This design was run with a modified .lib file in place of the original IHP SG13G2 PDK's. Gate delays, capacitances and power were changed (see the excerpt below), so these are not the results of the original IHP SG13G2. The PDK's .lef, .gds and wire RC files are unchanged.

--- config.mk ---
export PLATFORM = ihp-sg13g2
export DESIGN_NAME = char_out_uart
export DESIGN_NICKNAME = d
export VERILOG_FILES = /design/src/rtl/char_out_uart.sv
export SDC_FILE = /design/constraint.sdc
export NUM_CORES = 1
export LEC_CHECK = 0
export BUFFER_PORTS_ARGS = -buffer_cell sg13g2_buf_2
export CORE_ASPECT_RATIO = 2
export CORE_MARGIN = 17
export CORE_UTILIZATION = 33
export DETAILED_ROUTE_END_ITERATION = 16
export HOLD_SLACK_MARGIN = 0.05
export LIB_FILES = /design/modified/sg13g2_stdcell_typ_1p20V_25C.lib
export PLACE_DENSITY = 0.5
export SETUP_SLACK_MARGIN = 0.15
export SKIP_CTS_REPAIR_TIMING = 1
export SYNTH_ARGS = -nofsm -noshare
export SYNTH_HDL_FRONTEND = slang
export SYNTH_SLANG_ARGS = --single-unit
--- constraint.sdc ---
create_clock -name clk -period 2.85 [get_ports clk]
set_input_delay 0.4275 -clock clk [delete_from_list [all_inputs] [get_ports clk]]
set_output_delay 0.4275 -clock clk [all_outputs]
set_load 0.05 [all_outputs]
--- src/rtl/char_out_uart.sv ---
// Character sink for the core's output strobe: a small byte FIFO that never
// back-pressures the writer, drained by an 8N1 UART transmitter on tx.
module char_out_uart #(
    parameter int CLK_PER_BIT = 16,
    parameter int FIFO_LOG2   = 3
) (
    input  logic                 clk,
    input  logic                 reset,
    input  logic                 sendingChar,
    input  logic [7:0]           sendedChar,
    output logic                 tx,
    output logic                 busy,
    output logic                 overflow,
    output logic [FIFO_LOG2:0]   fifo_count
);
    localparam int DEPTH = 1 << FIFO_LOG2;
    localparam int CW    = $clog2(CLK_PER_BIT);

    localparam logic [CW-1:0]        CNT_LAST = CW'(CLK_PER_BIT - 1);
    localparam logic [CW-1:0]        CNT_ONE  = CW'(1);
    localparam logic [FIFO_LOG2-1:0] PTR_ONE  = FIFO_LOG2'(1);
    localparam logic [FIFO_LOG2:0]   Q_ONE    = (FIFO_LOG2 + 1)'(1);
    localparam logic [FIFO_LOG2:0]   Q_FULL   = {1'b1, {FIFO_LOG2{1'b0}}};

    typedef enum logic [1:0] {IDLE, START, DATA, STOP} state_t;

    state_t               state_q;
    logic [CW-1:0]        bit_cnt_q;
    logic [2:0]           bit_idx_q;
    logic [7:0]           shift_q;
    logic                 tx_q;
    logic [7:0]           mem_q [DEPTH];
    logic [FIFO_LOG2-1:0] wr_ptr_q, rd_ptr_q;
    logic [FIFO_LOG2:0]   count_q, count_d;
    logic                 ovf_q;
    logic                 bit_end, has_data, full, pop, push;

    assign bit_end  = (bit_cnt_q == CNT_LAST);
    assign has_data = (count_q != '0);
    assign full     = (count_q == Q_FULL);
    // Pop decisions use the registered count, so a byte written this cycle
    // is only seen by the transmitter on the next one.
    assign pop      = has_data && ((state_q == IDLE) || ((state_q == STOP) && bit_end));
    assign push     = sendingChar && (!full || pop);

    always_comb begin
        count_d = count_q;
        if (push && !pop)
            count_d = count_q + Q_ONE;
        else if (pop && !push)
            count_d = count_q - Q_ONE;
    end

    always_ff @(posedge clk) begin
        if (reset && push)
            mem_q[wr_ptr_q] <= sendedChar;
    end

    always_ff @(posedge clk) begin
        if (!reset) begin
            wr_ptr_q <= '0;
            rd_ptr_q <= '0;
            count_q  <= '0;
            ovf_q    <= 1'b0;
        end else begin
            if (push)
                wr_ptr_q <= wr_ptr_q + PTR_ONE;
            if (pop)
                rd_ptr_q <= rd_ptr_q + PTR_ONE;
            count_q <= count_d;
            if (sendingChar && !push)
                ovf_q <= 1'b1;
        end
    end

    // tx_q is loaded with the level of the state being entered, so the line
    // changes on the same edge as the state.
    always_ff @(posedge clk) begin
        if (!reset) begin
            state_q   <= IDLE;
            bit_cnt_q <= '0;
            bit_idx_q <= '0;
            shift_q   <= '0;
            tx_q      <= 1'b1;
        end else begin
            case (state_q)
                IDLE: begin
                    tx_q <= 1'b1;
                    if (pop) begin
                        shift_q   <= mem_q[rd_ptr_q];
                        bit_cnt_q <= '0;
                        bit_idx_q <= '0;
                        state_q   <= START;
                        tx_q      <= 1'b0;
                    end
                end
                START: begin
                    if (bit_end) begin
                        bit_cnt_q <= '0;
                        state_q   <= DATA;
                        tx_q      <= shift_q[0];
                    end else begin
                        bit_cnt_q <= bit_cnt_q + CNT_ONE;
                    end
                end
                DATA: begin
                    if (bit_end) begin
                        bit_cnt_q <= '0;
                        if (bit_idx_q == 3'd7) begin
                            state_q <= STOP;
                            tx_q    <= 1'b1;
                        end else begin
                            shift_q   <= {1'b0, shift_q[7:1]};
                            bit_idx_q <= bit_idx_q + 3'd1;
                            tx_q      <= shift_q[1];
                        end
                    end else begin
                        bit_cnt_q <= bit_cnt_q + CNT_ONE;
                    end
                end
                STOP: begin
                    if (bit_end) begin
                        bit_cnt_q <= '0;
                        if (pop) begin
                            shift_q   <= mem_q[rd_ptr_q];
                            bit_idx_q <= '0;
                            state_q   <= START;
                            tx_q      <= 1'b0;
                        end else begin
                            state_q <= IDLE;
                            tx_q    <= 1'b1;
                        end
                    end else begin
                        bit_cnt_q <= bit_cnt_q + CNT_ONE;
                    end
                end
                default: begin
                    state_q <= IDLE;
                    tx_q    <= 1'b1;
                end
            endcase
        end
    end

    assign tx         = tx_q;
    assign overflow   = ovf_q;
    assign fifo_count = count_q;
    assign busy       = (state_q != IDLE) || has_data;
endmodule

--- ihp-sg13g2_excerpts/config.mk ---
# From ihp-sg13g2/config.mk (excerpt)
# The design's config.mk overrides what is set with ?=.
export DONT_USE_CELLS += \
sg13g2_lgcp_1 \
sg13g2_sighold \
sg13g2_slgcp_1 \
sg13g2_dfrbp_2
export MIN_ROUTING_LAYER    ?= Metal2
export MAX_ROUTING_LAYER    ?= Metal5
--- ihp-sg13g2_excerpts/tech.lef ---
# From ihp-sg13g2/lef/sg13g2_tech.lef (excerpt)
LAYER Metal2
  TYPE ROUTING ;
  DIRECTION VERTICAL ;
  PITCH 0.48 ;
  WIDTH 0.20 ;
END Metal2
LAYER Metal3
  TYPE ROUTING ;
  DIRECTION HORIZONTAL ;
  PITCH 0.42 ;
  WIDTH 0.20 ;
END Metal3
LAYER Metal4
  TYPE ROUTING ;
  DIRECTION VERTICAL ;
  PITCH 0.48 ;
  WIDTH 0.20 ;
END Metal4
LAYER Metal5
  TYPE ROUTING ;
  DIRECTION HORIZONTAL ;
  PITCH 0.42 ;
  WIDTH 0.20 ;
END Metal5
# From ihp-sg13g2/lef/sg13g2_stdcell.lef (excerpt)
SITE CoreSite
  CLASS CORE ;
  SIZE 0.48 BY 3.78 ;
END CoreSite
--- ihp-sg13g2_excerpts/setRC.tcl ---
# From ihp-sg13g2/setRC.tcl (excerpt)
# Resistance in kohm and capacitance in pF, per um of wire. Final timing uses extracted values instead.
set_layer_rc -layer Metal2 -resistance 2.53519E-03 -capacitance 1.69121E-04
set_layer_rc -layer Metal3 -resistance 1.54329E-03 -capacitance 1.82832E-04
set_layer_rc -layer Metal4 -resistance 6.31424E-04 -capacitance 1.66454E-04
set_layer_rc -layer Metal5 -resistance 6.84051E-04 -capacitance 8.57431E-05
set_wire_rc -signal -resistance 2.07259E-03 -capacitance 1.73072E-04
set_wire_rc -clock -resistance 2.48603E-03 -capacitance 1.44812E-04
--- ihp-sg13g2_excerpts/modified/cells.lib ---
/* Modified .lib (not the original IHP SG13G2 values) */
/* Excerpt of the modified library that the flow read. It holds, for a selection of cell families,
   the type with the most total area after synthesis. It also covers part of the worst setup path
   after layout. Delay tables are given for some arcs of that path, cut to the rows and columns near
   its slews and loads. The other tables are samples, cut to their first index points. Other cells,
   attributes and tables are omitted. */
/* /design/modified/sg13g2_stdcell_typ_1p20V_25C.lib (modified) */
library (sg13g2_stdcell_typ_1p20V_25C) {
  delay_model : table_lookup;
  capacitive_load_unit (1,pf);
  leakage_power_unit : "1pW";
  time_unit : "1ns";
  voltage_unit : "1V";
  nom_voltage : 1.2;
  power_lut_template (POWER_7x7ds1) {
    variable_1 : input_transition_time;
    variable_2 : total_output_net_capacitance;
  }
  lu_table_template (TIMING_DELAY_7x7ds1) {
    variable_1 : input_net_transition;
    variable_2 : total_output_net_capacitance;
  }
  power_lut_template (passive_POWER_7x1ds1) {
    variable_1 : input_transition_time;
  }
  cell (sg13g2_a21oi_1) {
    area : 9.072;
    cell_leakage_power : 77.8444;
    pin (Y) {
      direction : "output";
      function : "!((A1*A2)+B1)";
      timing () {
        related_pin : "A1";
        timing_sense : negative_unate;
        timing_type : combinational;
        cell_rise (TIMING_DELAY_7x7ds1) {
          index_1 ("0.0186, 0.0966, 0.174");
          index_2 ("0.001, 0.0234, 0.039");
          values ( \
            "0.0600451, 0.22874, 0.343982", \
            "0.0929892, 0.270287, 0.386072", \
            "0.111023, 0.305219, 0.422477" \
          );
        }
      }
    }
    pin (A1) {
      direction : "input";
      capacitance : 0.00325503;
      rise_capacitance : 0.00322479;
      fall_capacitance : 0.00328527;
    }
    pin (A2) {
      direction : "input";
      capacitance : 0.00329345;
      rise_capacitance : 0.00334349;
      fall_capacitance : 0.00324341;
    }
    pin (B1) {
      direction : "input";
      capacitance : 0.00310855;
      rise_capacitance : 0.0031847;
      fall_capacitance : 0.00303241;
    }
  }
  cell (sg13g2_and2_1) {
    area : 9.072;
    cell_leakage_power : 178.893;
    pin (X) {
      direction : "output";
      function : "(A*B)";
      timing () {
        related_pin : "A";
        timing_sense : positive_unate;
        timing_type : combinational;
        cell_rise (TIMING_DELAY_7x7ds1) {
          index_1 ("0.0186, 0.0966, 0.174");
          index_2 ("0.001, 0.0234, 0.039");
          values ( \
            "0.100109, 0.203974, 0.269965", \
            "0.148716, 0.25405, 0.319927", \
            "0.180613, 0.287194, 0.353412" \
          );
        }
      }
    }
    pin (A) {
      direction : "input";
      capacitance : 0.00264426;
      rise_capacitance : 0.00264614;
      fall_capacitance : 0.00264237;
    }
    pin (B) {
      direction : "input";
      capacitance : 0.00263756;
      rise_capacitance : 0.00269308;
      fall_capacitance : 0.00258205;
    }
  }
  cell (sg13g2_buf_1) {
    area : 7.2576;
    pin (X) {
      direction : "output";
      function : "A";
      timing () {
        related_pin : "A";
        timing_sense : positive_unate;
        timing_type : combinational;
        cell_fall (TIMING_DELAY_7x7ds1) {
          index_1 ("0.0186, 0.0966, 0.174");
          index_2 ("0.001, 0.0234, 0.039, 0.0648");
          values ( \
            "0.0764125, 0.156442, 0.207022, 0.290244", \
            "0.123948, 0.206097, 0.256773, 0.340061", \
            "0.15286, 0.237023, 0.287857, 0.371367" \
          );
        }
      }
    }
    pin (A) {
      direction : "input";
      capacitance : 0.00205968;
      rise_capacitance : 0.00208638;
      fall_capacitance : 0.00203299;
    }
  }
  cell (sg13g2_buf_2) {
    area : 9.072;
    pin (X) {
      direction : "output";
      function : "A";
      timing () {
        related_pin : "A";
        timing_sense : positive_unate;
        timing_type : combinational;
        cell_fall (TIMING_DELAY_7x7ds1) {
          index_1 ("0.0186, 0.0966");
          index_2 ("0.0468, 0.078");
          values ( \
            "0.177724, 0.228674", \
            "0.232216, 0.283289" \
          );
        }
      }
    }
    pin (A) {
      direction : "input";
      capacitance : 0.00238353;
      rise_capacitance : 0.00242333;
      fall_capacitance : 0.00234372;
    }
  }
  cell (sg13g2_buf_8) {
    area : 23.5872;
    cell_leakage_power : 519.518;
    pin (X) {
      direction : "output";
      function : "A";
      internal_power () {
        related_pin : "A";
        rise_power (POWER_7x7ds1) {
          index_1 ("0.0186, 0.0966");
          index_2 ("0.001, 0.1872, 0.312");
          values ( \
            "0.0597877, 0.0666256, 0.0669714", \
            "0.05861, 0.0633415, 0.0649776" \
          );
        }
      }
    }
    pin (A) {
      direction : "input";
      capacitance : 0.00779486;
      rise_capacitance : 0.00792505;
      fall_capacitance : 0.00766468;
    }
  }
  cell (sg13g2_dfrbpq_1) {
    area : 48.9888;
    cell_leakage_power : 423.728;
    pin (Q) {
      direction : "output";
      function : "IQ";
      timing () {
        related_pin : "CLK";
        timing_sense : non_unate;
        timing_type : rising_edge;
        cell_fall (TIMING_DELAY_7x7ds1) {
          index_1 ("0.0186, 0.0966");
          index_2 ("0.001, 0.0234");
          values ( \
            "0.171256, 0.232121", \
            "0.213002, 0.274007" \
          );
        }
      }
    }
    pin (CLK) {
      direction : "input";
      capacitance : 0.00243732;
      rise_capacitance : 0.00261303;
      fall_capacitance : 0.00223232;
      internal_power () {
        rise_power (passive_POWER_7x1ds1) {
          index_1 ("0.0186, 0.0966, 0.174");
          values ( \
            "0.0141399, 0.0136454, 0.0136792" \
          );
        }
      }
    }
    pin (D) {
      direction : "input";
      capacitance : 0.00124927;
      rise_capacitance : 0.00124039;
      fall_capacitance : 0.00125815;
    }
    pin (RESET_B) {
      direction : "input";
      capacitance : 0.00447626;
      rise_capacitance : 0.004485;
      fall_capacitance : 0.00446897;
    }
    ff (IQ,IQN) {
      clear : "RESET_B'";
      clocked_on : "CLK";
      next_state : "D";
    }
  }
  cell (sg13g2_inv_1) {
    area : 5.4432;
    cell_leakage_power : 45.3623;
    pin (Y) {
      direction : "output";
      function : "!(A)";
      timing () {
        related_pin : "A";
        timing_sense : negative_unate;
        timing_type : combinational;
        cell_fall (TIMING_DELAY_7x7ds1) {
          index_1 ("0.174, 0.3294");
          index_2 ("0.001, 0.0234, 0.039");
          values ( \
            "0.0584719, 0.176198, 0.22756", \
            "0.074203, 0.235294, 0.301551" \
          );
        }
      }
    }
    pin (A) {
      direction : "input";
      capacitance : 0.00260938;
      rise_capacitance : 0.00265647;
      fall_capacitance : 0.0025623;
    }
  }
  cell (sg13g2_mux2_1) {
    area : 18.144;
    cell_leakage_power : 302.997;
    pin (X) {
      direction : "output";
      function : "(!S*A0)+(S*A1)";
      timing () {
        related_pin : "A0";
        timing_sense : positive_unate;
        timing_type : combinational;
        cell_rise (TIMING_DELAY_7x7ds1) {
          index_1 ("0.0186, 0.0966, 0.174");
          index_2 ("0.001, 0.0234, 0.039");
          values ( \
            "0.155525, 0.294546, 0.38193", \
            "0.225436, 0.365112, 0.452686", \
            "0.27301, 0.414444, 0.5023" \
          );
        }
      }
      internal_power () {
        related_pin : "S";
        rise_power (POWER_7x7ds1) {
          index_1 ("0.0186, 0.0966");
          index_2 ("0.001, 0.0234");
          values ( \
            "0.0147044, 0.0153209", \
            "0.0145564, 0.0151417" \
          );
        }
      }
    }
    pin (A0) {
      direction : "input";
      capacitance : 0.00361472;
      rise_capacitance : 0.00366991;
      fall_capacitance : 0.0035595;
    }
    pin (A1) {
      direction : "input";
      capacitance : 0.00374999;
      rise_capacitance : 0.00380497;
      fall_capacitance : 0.00369502;
    }
    pin (S) {
      direction : "input";
      capacitance : 0.0065654;
      rise_capacitance : 0.00662557;
      fall_capacitance : 0.00650524;
    }
  }
  cell (sg13g2_nand3b_1) {
    area : 12.7008;
    cell_leakage_power : 117.036;
    pin (Y) {
      direction : "output";
      function : "!(!A_N*B*C)";
      timing () {
        related_pin : "A_N";
        timing_sense : positive_unate;
        timing_type : combinational;
        cell_rise (TIMING_DELAY_7x7ds1) {
          index_1 ("0.0186, 0.0966");
          index_2 ("0.001, 0.0234");
          values ( \
            "0.08346, 0.18164", \
            "0.134287, 0.233429" \
          );
        }
      }
    }
    pin (A_N) {
      direction : "input";
      capacitance : 0.0020003;
      rise_capacitance : 0.00202727;
      fall_capacitance : 0.00197333;
    }
    pin (B) {
      direction : "input";
      capacitance : 0.00267578;
      rise_capacitance : 0.00277091;
      fall_capacitance : 0.00258064;
    }
    pin (C) {
      direction : "input";
      capacitance : 0.00269086;
      rise_capacitance : 0.00280004;
      fall_capacitance : 0.00258168;
    }
  }
  cell (sg13g2_nor2_1) {
    area : 7.2576;
    cell_leakage_power : 64.6803;
    pin (Y) {
      direction : "output";
      function : "!(A+B)";
      timing () {
        related_pin : "B";
        timing_sense : negative_unate;
        timing_type : combinational;
        cell_rise (TIMING_DELAY_7x7ds1) {
          index_1 ("0.0186, 0.0966, 0.174, 0.3294");
          index_2 ("0.001, 0.0234, 0.039");
          values ( \
            "0.0620265, 0.293797, 0.45146", \
            "0.102057, 0.355579, 0.513417", \
            "0.12368, 0.413786, 0.573876", \
            "0.153189, 0.516016, 0.692657" \
          );
        }
      }
    }
    pin (A) {
      direction : "input";
      capacitance : 0.00307109;
      rise_capacitance : 0.0030423;
      fall_capacitance : 0.00309987;
    }
    pin (B) {
      direction : "input";
      capacitance : 0.00294825;
      rise_capacitance : 0.0030227;
      fall_capacitance : 0.00287379;
    }
  }
  cell (sg13g2_o21ai_1) {
    area : 9.072;
    cell_leakage_power : 78.5168;
    pin (Y) {
      direction : "output";
      function : "!((A1+A2)*B1)";
      timing () {
        related_pin : "A1";
        timing_sense : negative_unate;
        timing_type : combinational;
        cell_rise (TIMING_DELAY_7x7ds1) {
          index_1 ("0.0186, 0.0966");
          index_2 ("0.001, 0.0234");
          values ( \
            "0.0895676, 0.29966", \
            "0.127767, 0.343083" \
          );
        }
      }
    }
    pin (A1) {
      direction : "input";
      capacitance : 0.00306811;
      rise_capacitance : 0.0031524;
      fall_capacitance : 0.00298382;
    }
    pin (A2) {
      direction : "input";
      capacitance : 0.00303995;
      rise_capacitance : 0.00321006;
      fall_capacitance : 0.00286983;
    }
    pin (B1) {
      direction : "input";
      capacitance : 0.00292076;
      rise_capacitance : 0.00300265;
      fall_capacitance : 0.00283887;
    }
  }
  cell (sg13g2_or3_1) {
    area : 12.7008;
    cell_leakage_power : 89.0038;
    pin (X) {
      direction : "output";
      function : "(A+B+C)";
    }
    pin (A) {
      direction : "input";
      capacitance : 0.00326873;
      rise_capacitance : 0.00328206;
      fall_capacitance : 0.00325541;
    }
    pin (B) {
      direction : "input";
      capacitance : 0.00318481;
      rise_capacitance : 0.00323112;
      fall_capacitance : 0.00313851;
    }
    pin (C) {
      direction : "input";
      capacitance : 0.00302788;
      rise_capacitance : 0.00314923;
      fall_capacitance : 0.00290654;
    }
  }
  cell (sg13g2_or4_1) {
    area : 14.5152;
    pin (X) {
      direction : "output";
      function : "(A+B+C+D)";
      timing () {
        related_pin : "C";
        timing_sense : positive_unate;
        timing_type : combinational;
        cell_fall (TIMING_DELAY_7x7ds1) {
          index_1 ("0.0966, 0.174");
          index_2 ("0.0234, 0.039");
          values ( \
            "0.340554, 0.391337", \
            "0.367663, 0.418508" \
          );
        }
      }
    }
    pin (A) {
      direction : "input";
      capacitance : 0.00326069;
      rise_capacitance : 0.00327729;
      fall_capacitance : 0.0032441;
    }
    pin (B) {
      direction : "input";
      capacitance : 0.00314641;
      rise_capacitance : 0.00319064;
      fall_capacitance : 0.0031022;
    }
    pin (C) {
      direction : "input";
      capacitance : 0.00310513;
      rise_capacitance : 0.00316937;
      fall_capacitance : 0.00304091;
    }
    pin (D) {
      direction : "input";
      capacitance : 0.00300169;
      rise_capacitance : 0.00313308;
      fall_capacitance : 0.00287029;
    }
  }
  cell (sg13g2_tiehi) {
    area : 7.2576;
    cell_leakage_power : 38.9043;
    pin (L_HI) {
      direction : "output";
      function : "1";
    }
  }
  cell (sg13g2_xnor2_1) {
    area : 14.5152;
    cell_leakage_power : 132.442;
    pin (Y) {
      direction : "output";
      function : "!(A^B)";
      timing () {
        related_pin : "A";
        timing_sense : non_unate;
        timing_type : combinational;
        cell_rise (TIMING_DELAY_7x7ds1) {
          index_1 ("0.0186, 0.0966, 0.174");
          index_2 ("0.001, 0.0234, 0.039");
          values ( \
            "0.0603797, 0.206921, 0.306745", \
            "0.090951, 0.242627, 0.342856", \
            "0.109942, 0.273467, 0.374562" \
          );
        }
      }
    }
    pin (A) {
      direction : "input";
      capacitance : 0.0062964;
      rise_capacitance : 0.00633358;
      fall_capacitance : 0.00625923;
    }
    pin (B) {
      direction : "input";
      capacitance : 0.00569891;
      rise_capacitance : 0.00572276;
      fall_capacitance : 0.00567505;
    }
  }
}
# results with the modified .lib
# Cells and area after synthesis, for the excerpt's cell types

Cells by type:

| cell                          | count | total area (µm²) |
|---|---|---|
| dfrbpq_1                      | 96    | 4702.9 |
| mux2_1                        | 82    | 1487.8 |
| buf_8                         | 15    | 353.8 |
| a21oi_1                       | 19    | 172.4 |
| nor2_1                        | 23    | 166.9 |
| o21ai_1                       | 17    | 154.2 |
| nand3b_1                      | 11    | 139.7 |
| and2_1                        | 8     | 72.6 |
| buf_1                         | 10    | 72.6 |
| inv_1                         | 11    | 59.9 |
| xnor2_1                       | 3     | 43.5 |
| or3_1                         | 3     | 38.1 |
| buf_2                         | 3     | 27.2 |
| or4_1                         | 1     | 14.5 |
| tiehi                         | 1     | 7.3 |
| types not in the excerpt (19) | 89    | 1433.1 |
| total                         | 392   | 8946.5 |

# Worst setup path after layout, arc by arc

With extracted wires. A load is pins plus wire; the timer also models wire resistance, so a delay can differ from the table's value at that load.

Path kind: flip-flop to output port
Clock arrival at the launching flip-flop: 0.4337 ns

Arcs:

| cell     | pins     | edges        | input wire delay (ns) | input slew (ns) | fanout | load capacitance (pF) | arc delay (ns) | arrival at the output (ns) |
|---|---|---|---|---|---|---|---|---|
| dfrbpq_1 | CLK -> Q | rise -> fall | 0.0000                | 0.0448          | 2      | 0.0125                | 0.2165         | 0.6502 |
| buf_1    | A -> X   | fall -> fall | 0.0002                | 0.0519          | 8      | 0.0320                | 0.2055         | 0.8559 |
| or4_1    | C -> X   | fall -> fall | 0.0002                | 0.1518          | 4      | 0.0239                | 0.3610         | 1.2172 |
| nor2_1   | B -> Y   | fall -> rise | 0.0006                | 0.1291          | 4      | 0.0184                | 0.3201         | 1.5378 |
| inv_1    | A -> Y   | rise -> fall | 0.0001                | 0.3107          | 1      | 0.0083                | 0.1227         | 1.6607 |
| buf_2    | A -> X   | fall -> fall | 0.0001                | 0.0907          | 1      | 0.0533                | 0.2381         | 1.8989 |

Arrival: 1.8998 ns
Required time: 2.4225 ns
Path slack: 0.5226 ns

# results with the modified .lib
==> flow_summary.ini <==
[setup_path]
path_class = reg2out
start_kind = flip-flop
critPathSlowestCell = or4_1
reg2reg_slack_ns = 0.52
path_delay_family = simple AND/OR/NAND/NOR gates
cp_max_fo = 8
r2r_cells = 6
endpoint_kind = primary output
worst-path-buf-inv = 3
crit_chain = buf_1 -> or4_1 -> nor2_1 -> inv_1 -> buf_2
slowest_delay_ns = 0.36
r2r-start = bit_cnt_q[0]$_SDFFE_PN0P_
cp.required_ns = 2.42
timing.rr.end = fifo_count[1]$_SDFFE_PN0P_
crit_arrival_ns = 1.90

[drt]
via_per_inst = 5.85
first_pass_iters = 4
first_iter_violations = 125
vias = 2985
drt-total-wl_um = 14000
drc = 0
wire_per_inst_um = 27.4
ant_nets = 0

[timing]
finalSetupViolations = 0
skew_ns = 0.00316
max_freq_mhz = 430
drv_fanout = 1
rsz0062_at_grt = no
report.final.slew_viol_count = 0
worst_slack_ns = 0.523
min_period_over_period = 0.817
tns_ns = 0
slew_headroom = 0.735
fin_crit_ns = 2.33
tightest_slew_ns = 0.665
hold_viol = 0

[clock_tree]
max-clock-path-buffers = 2
htree_levels = 4
root_buffer = buf_8
numClockSinks = 96
clock_latency_ns = 0.43
cts_tree = built
cts_buffers = 17
clk_pin_slew_ns = 0.04

[hold_path]
hp-class = reg2reg
hold_end = bit_cnt_q[3]$_SDFFE_PN0P_
worstHoldStart = bit_cnt_q[3]$_SDFFE_PN0P_
hold_depth = 1

[power]
power.density_nw_per_um2 = 595
leakage_nw = 758
vdd.ir_drop.worst_v = 0.00771

[floorplan]
nWellTaps = 0
die_w_um = 150
initial_core_util = 0.335
die_area_um2 = 40100
num_rows = 61
design.core.area_um2 = 26700
io_pins = 18
die_h_um = 267

[yosys]
synth-seq-cells = 96
synth_area_um2 = 8950
yosysWarnings = 1
synth_cells = 392
synth_area_leaders = dfrbpq_1, mux2_1, mux4_1
syn_avg_cell_area_um2 = 22.8
synth.yosys.seq_area_share = 0.526
synth_top_cell_area_share = 0.526
synthDistinctLibCells = 34
synth_area_leader_cell = dfrbpq_1

[status]
status = complete, but fails checks
failed_checks = max-fanout violations

[placement]
gp_congestion = 0.450
port_buffers = 17
dp.cells = 493
pre_cts_ws_ns = 0.475
place_hpwl_um = 10400

[global_route]
grt_usage = 0.0501
grt_pass1_vias = 3198
grt_pass1_wl_um = 22100
grt_max_degree = 17
grt_overflow_total = 0
antenna_found_initial = 0

[final_layout]
syn_to_final_growth_pct = 13.2
layout_common_cells = dfrbpq_1, tiehi, mux2_1
drive_gt1_frac = 0.0961
fill_cells = 1643
finish.utilization = 0.380
finalNonFillerCells = 510
antenna_cells = 0
layout.nets = 523

[flow_run]
cap_violations = 0
[cells by family after synthesis]
logic type                Yosys count  synth area share
AOI/OAI and AO/OA                  47            0.0513
xor gates and xnor gates            4           0.00649
buffers and inverters              55            0.0834
DFF                                96             0.526
muxes                             100             0.239
other                               1          0.000811
and+or+nand+nor                    89            0.0935
[power by group]
group	internal, mW	switching (mW)
Combinational	0.741	0.458
Sequential	2.92	0.153
Clock	1.38	0.374
Total	5.03	0.986
[final cells by class]
class	instances	area, µm²	area share
clock buffer	17	749	0.0740
inverter	11	59.9	0.00591
multi-input combinational	240	3490	0.345
sequential	96	4700	0.464
tie	96	697	0.0688
timing repair buffer	50	426	0.0421
[flip-flops by register name, summed over array words and instances, names as in the netlist, named ones only]
| register | cells |
|---|---|
| mem_q | 64 |
| shift_q | 8 |
| bit_cnt_q | 4 |
| fifo_count | 4 |
| bit_idx_q | 3 |
| rd_ptr_q | 3 |
| wr_ptr_q | 3 |
| state_q | 2 |
| overflow | 1 |
| tx | 1 |
[worst max-delay path by stage]
stage          depth (start not counted)                          to  slack [ns]                       start
5_1_grt                                6       mem_q[6][2]$_DFFE_PP_        0.27  fifo_count[2]$_SDFFE_PN0P_
3_5_place_dp                           6  fifo_count[1]$_SDFFE_PN0P_        0.48   bit_cnt_q[2]$_SDFFE_PN0P_
4_1_cts                                5                        busy        0.43  fifo_count[1]$_SDFFE_PN0P_
3_3_place_gp                           6  fifo_count[1]$_SDFFE_PN0P_        0.44   bit_cnt_q[2]$_SDFFE_PN0P_
6_report                               5                        busy        0.52  fifo_count[1]$_SDFFE_PN0P_
2_1_floorplan                          6  fifo_count[3]$_SDFFE_PN0P_        0.71  fifo_count[0]$_SDFFE_PN0P_
[Yosys cell counts (all sizes together)]
library cell  number
nor2              23
nor3               5
a21oi             19
and2               8
a221oi             3
and3               4
nor2b              2
mux2              84
a22oi              7
nor4               1
or2                2
or3                4
nand3b            11
nand3             11
xnor2              3
inv               11
nand2b             4
a21o               1
xor2               1
o21ai             17
dfrbpq            96
nand2             11
nand4              2
buf               44
mux4              16
tiehi              1
or4                1
[stage by stage]
step | total power [mW] | cell area [µm²] | hold slack [ns]
6_report | 6.02 | 10100 | 0.337
2_1_floorplan | 4.24 | 9640 | 0.303
5_1_grt | 6.24 | 10100 | 0.368
4_1_cts | 6.07 | 10100 | 0.342
3_3_place_gp | 4.31 | 9380 | 0.323
3_5_place_dp | 4.32 | 9380 | 0.331
[layer usage]
| layer | global-route usage | wire, µm | vias up |
|---|---|---|---|
| Metal1 | - | - | 1617 |
| Metal2 | 0.139 | 8610 | 1330 |
| Metal5 | 0 | 0 | - |
| Metal3 | 0.0673 | 5200 | 38 |
| Metal4 | 0 | 173 | 0 |
No activity file was read; power rests on OpenSTA's default activity.
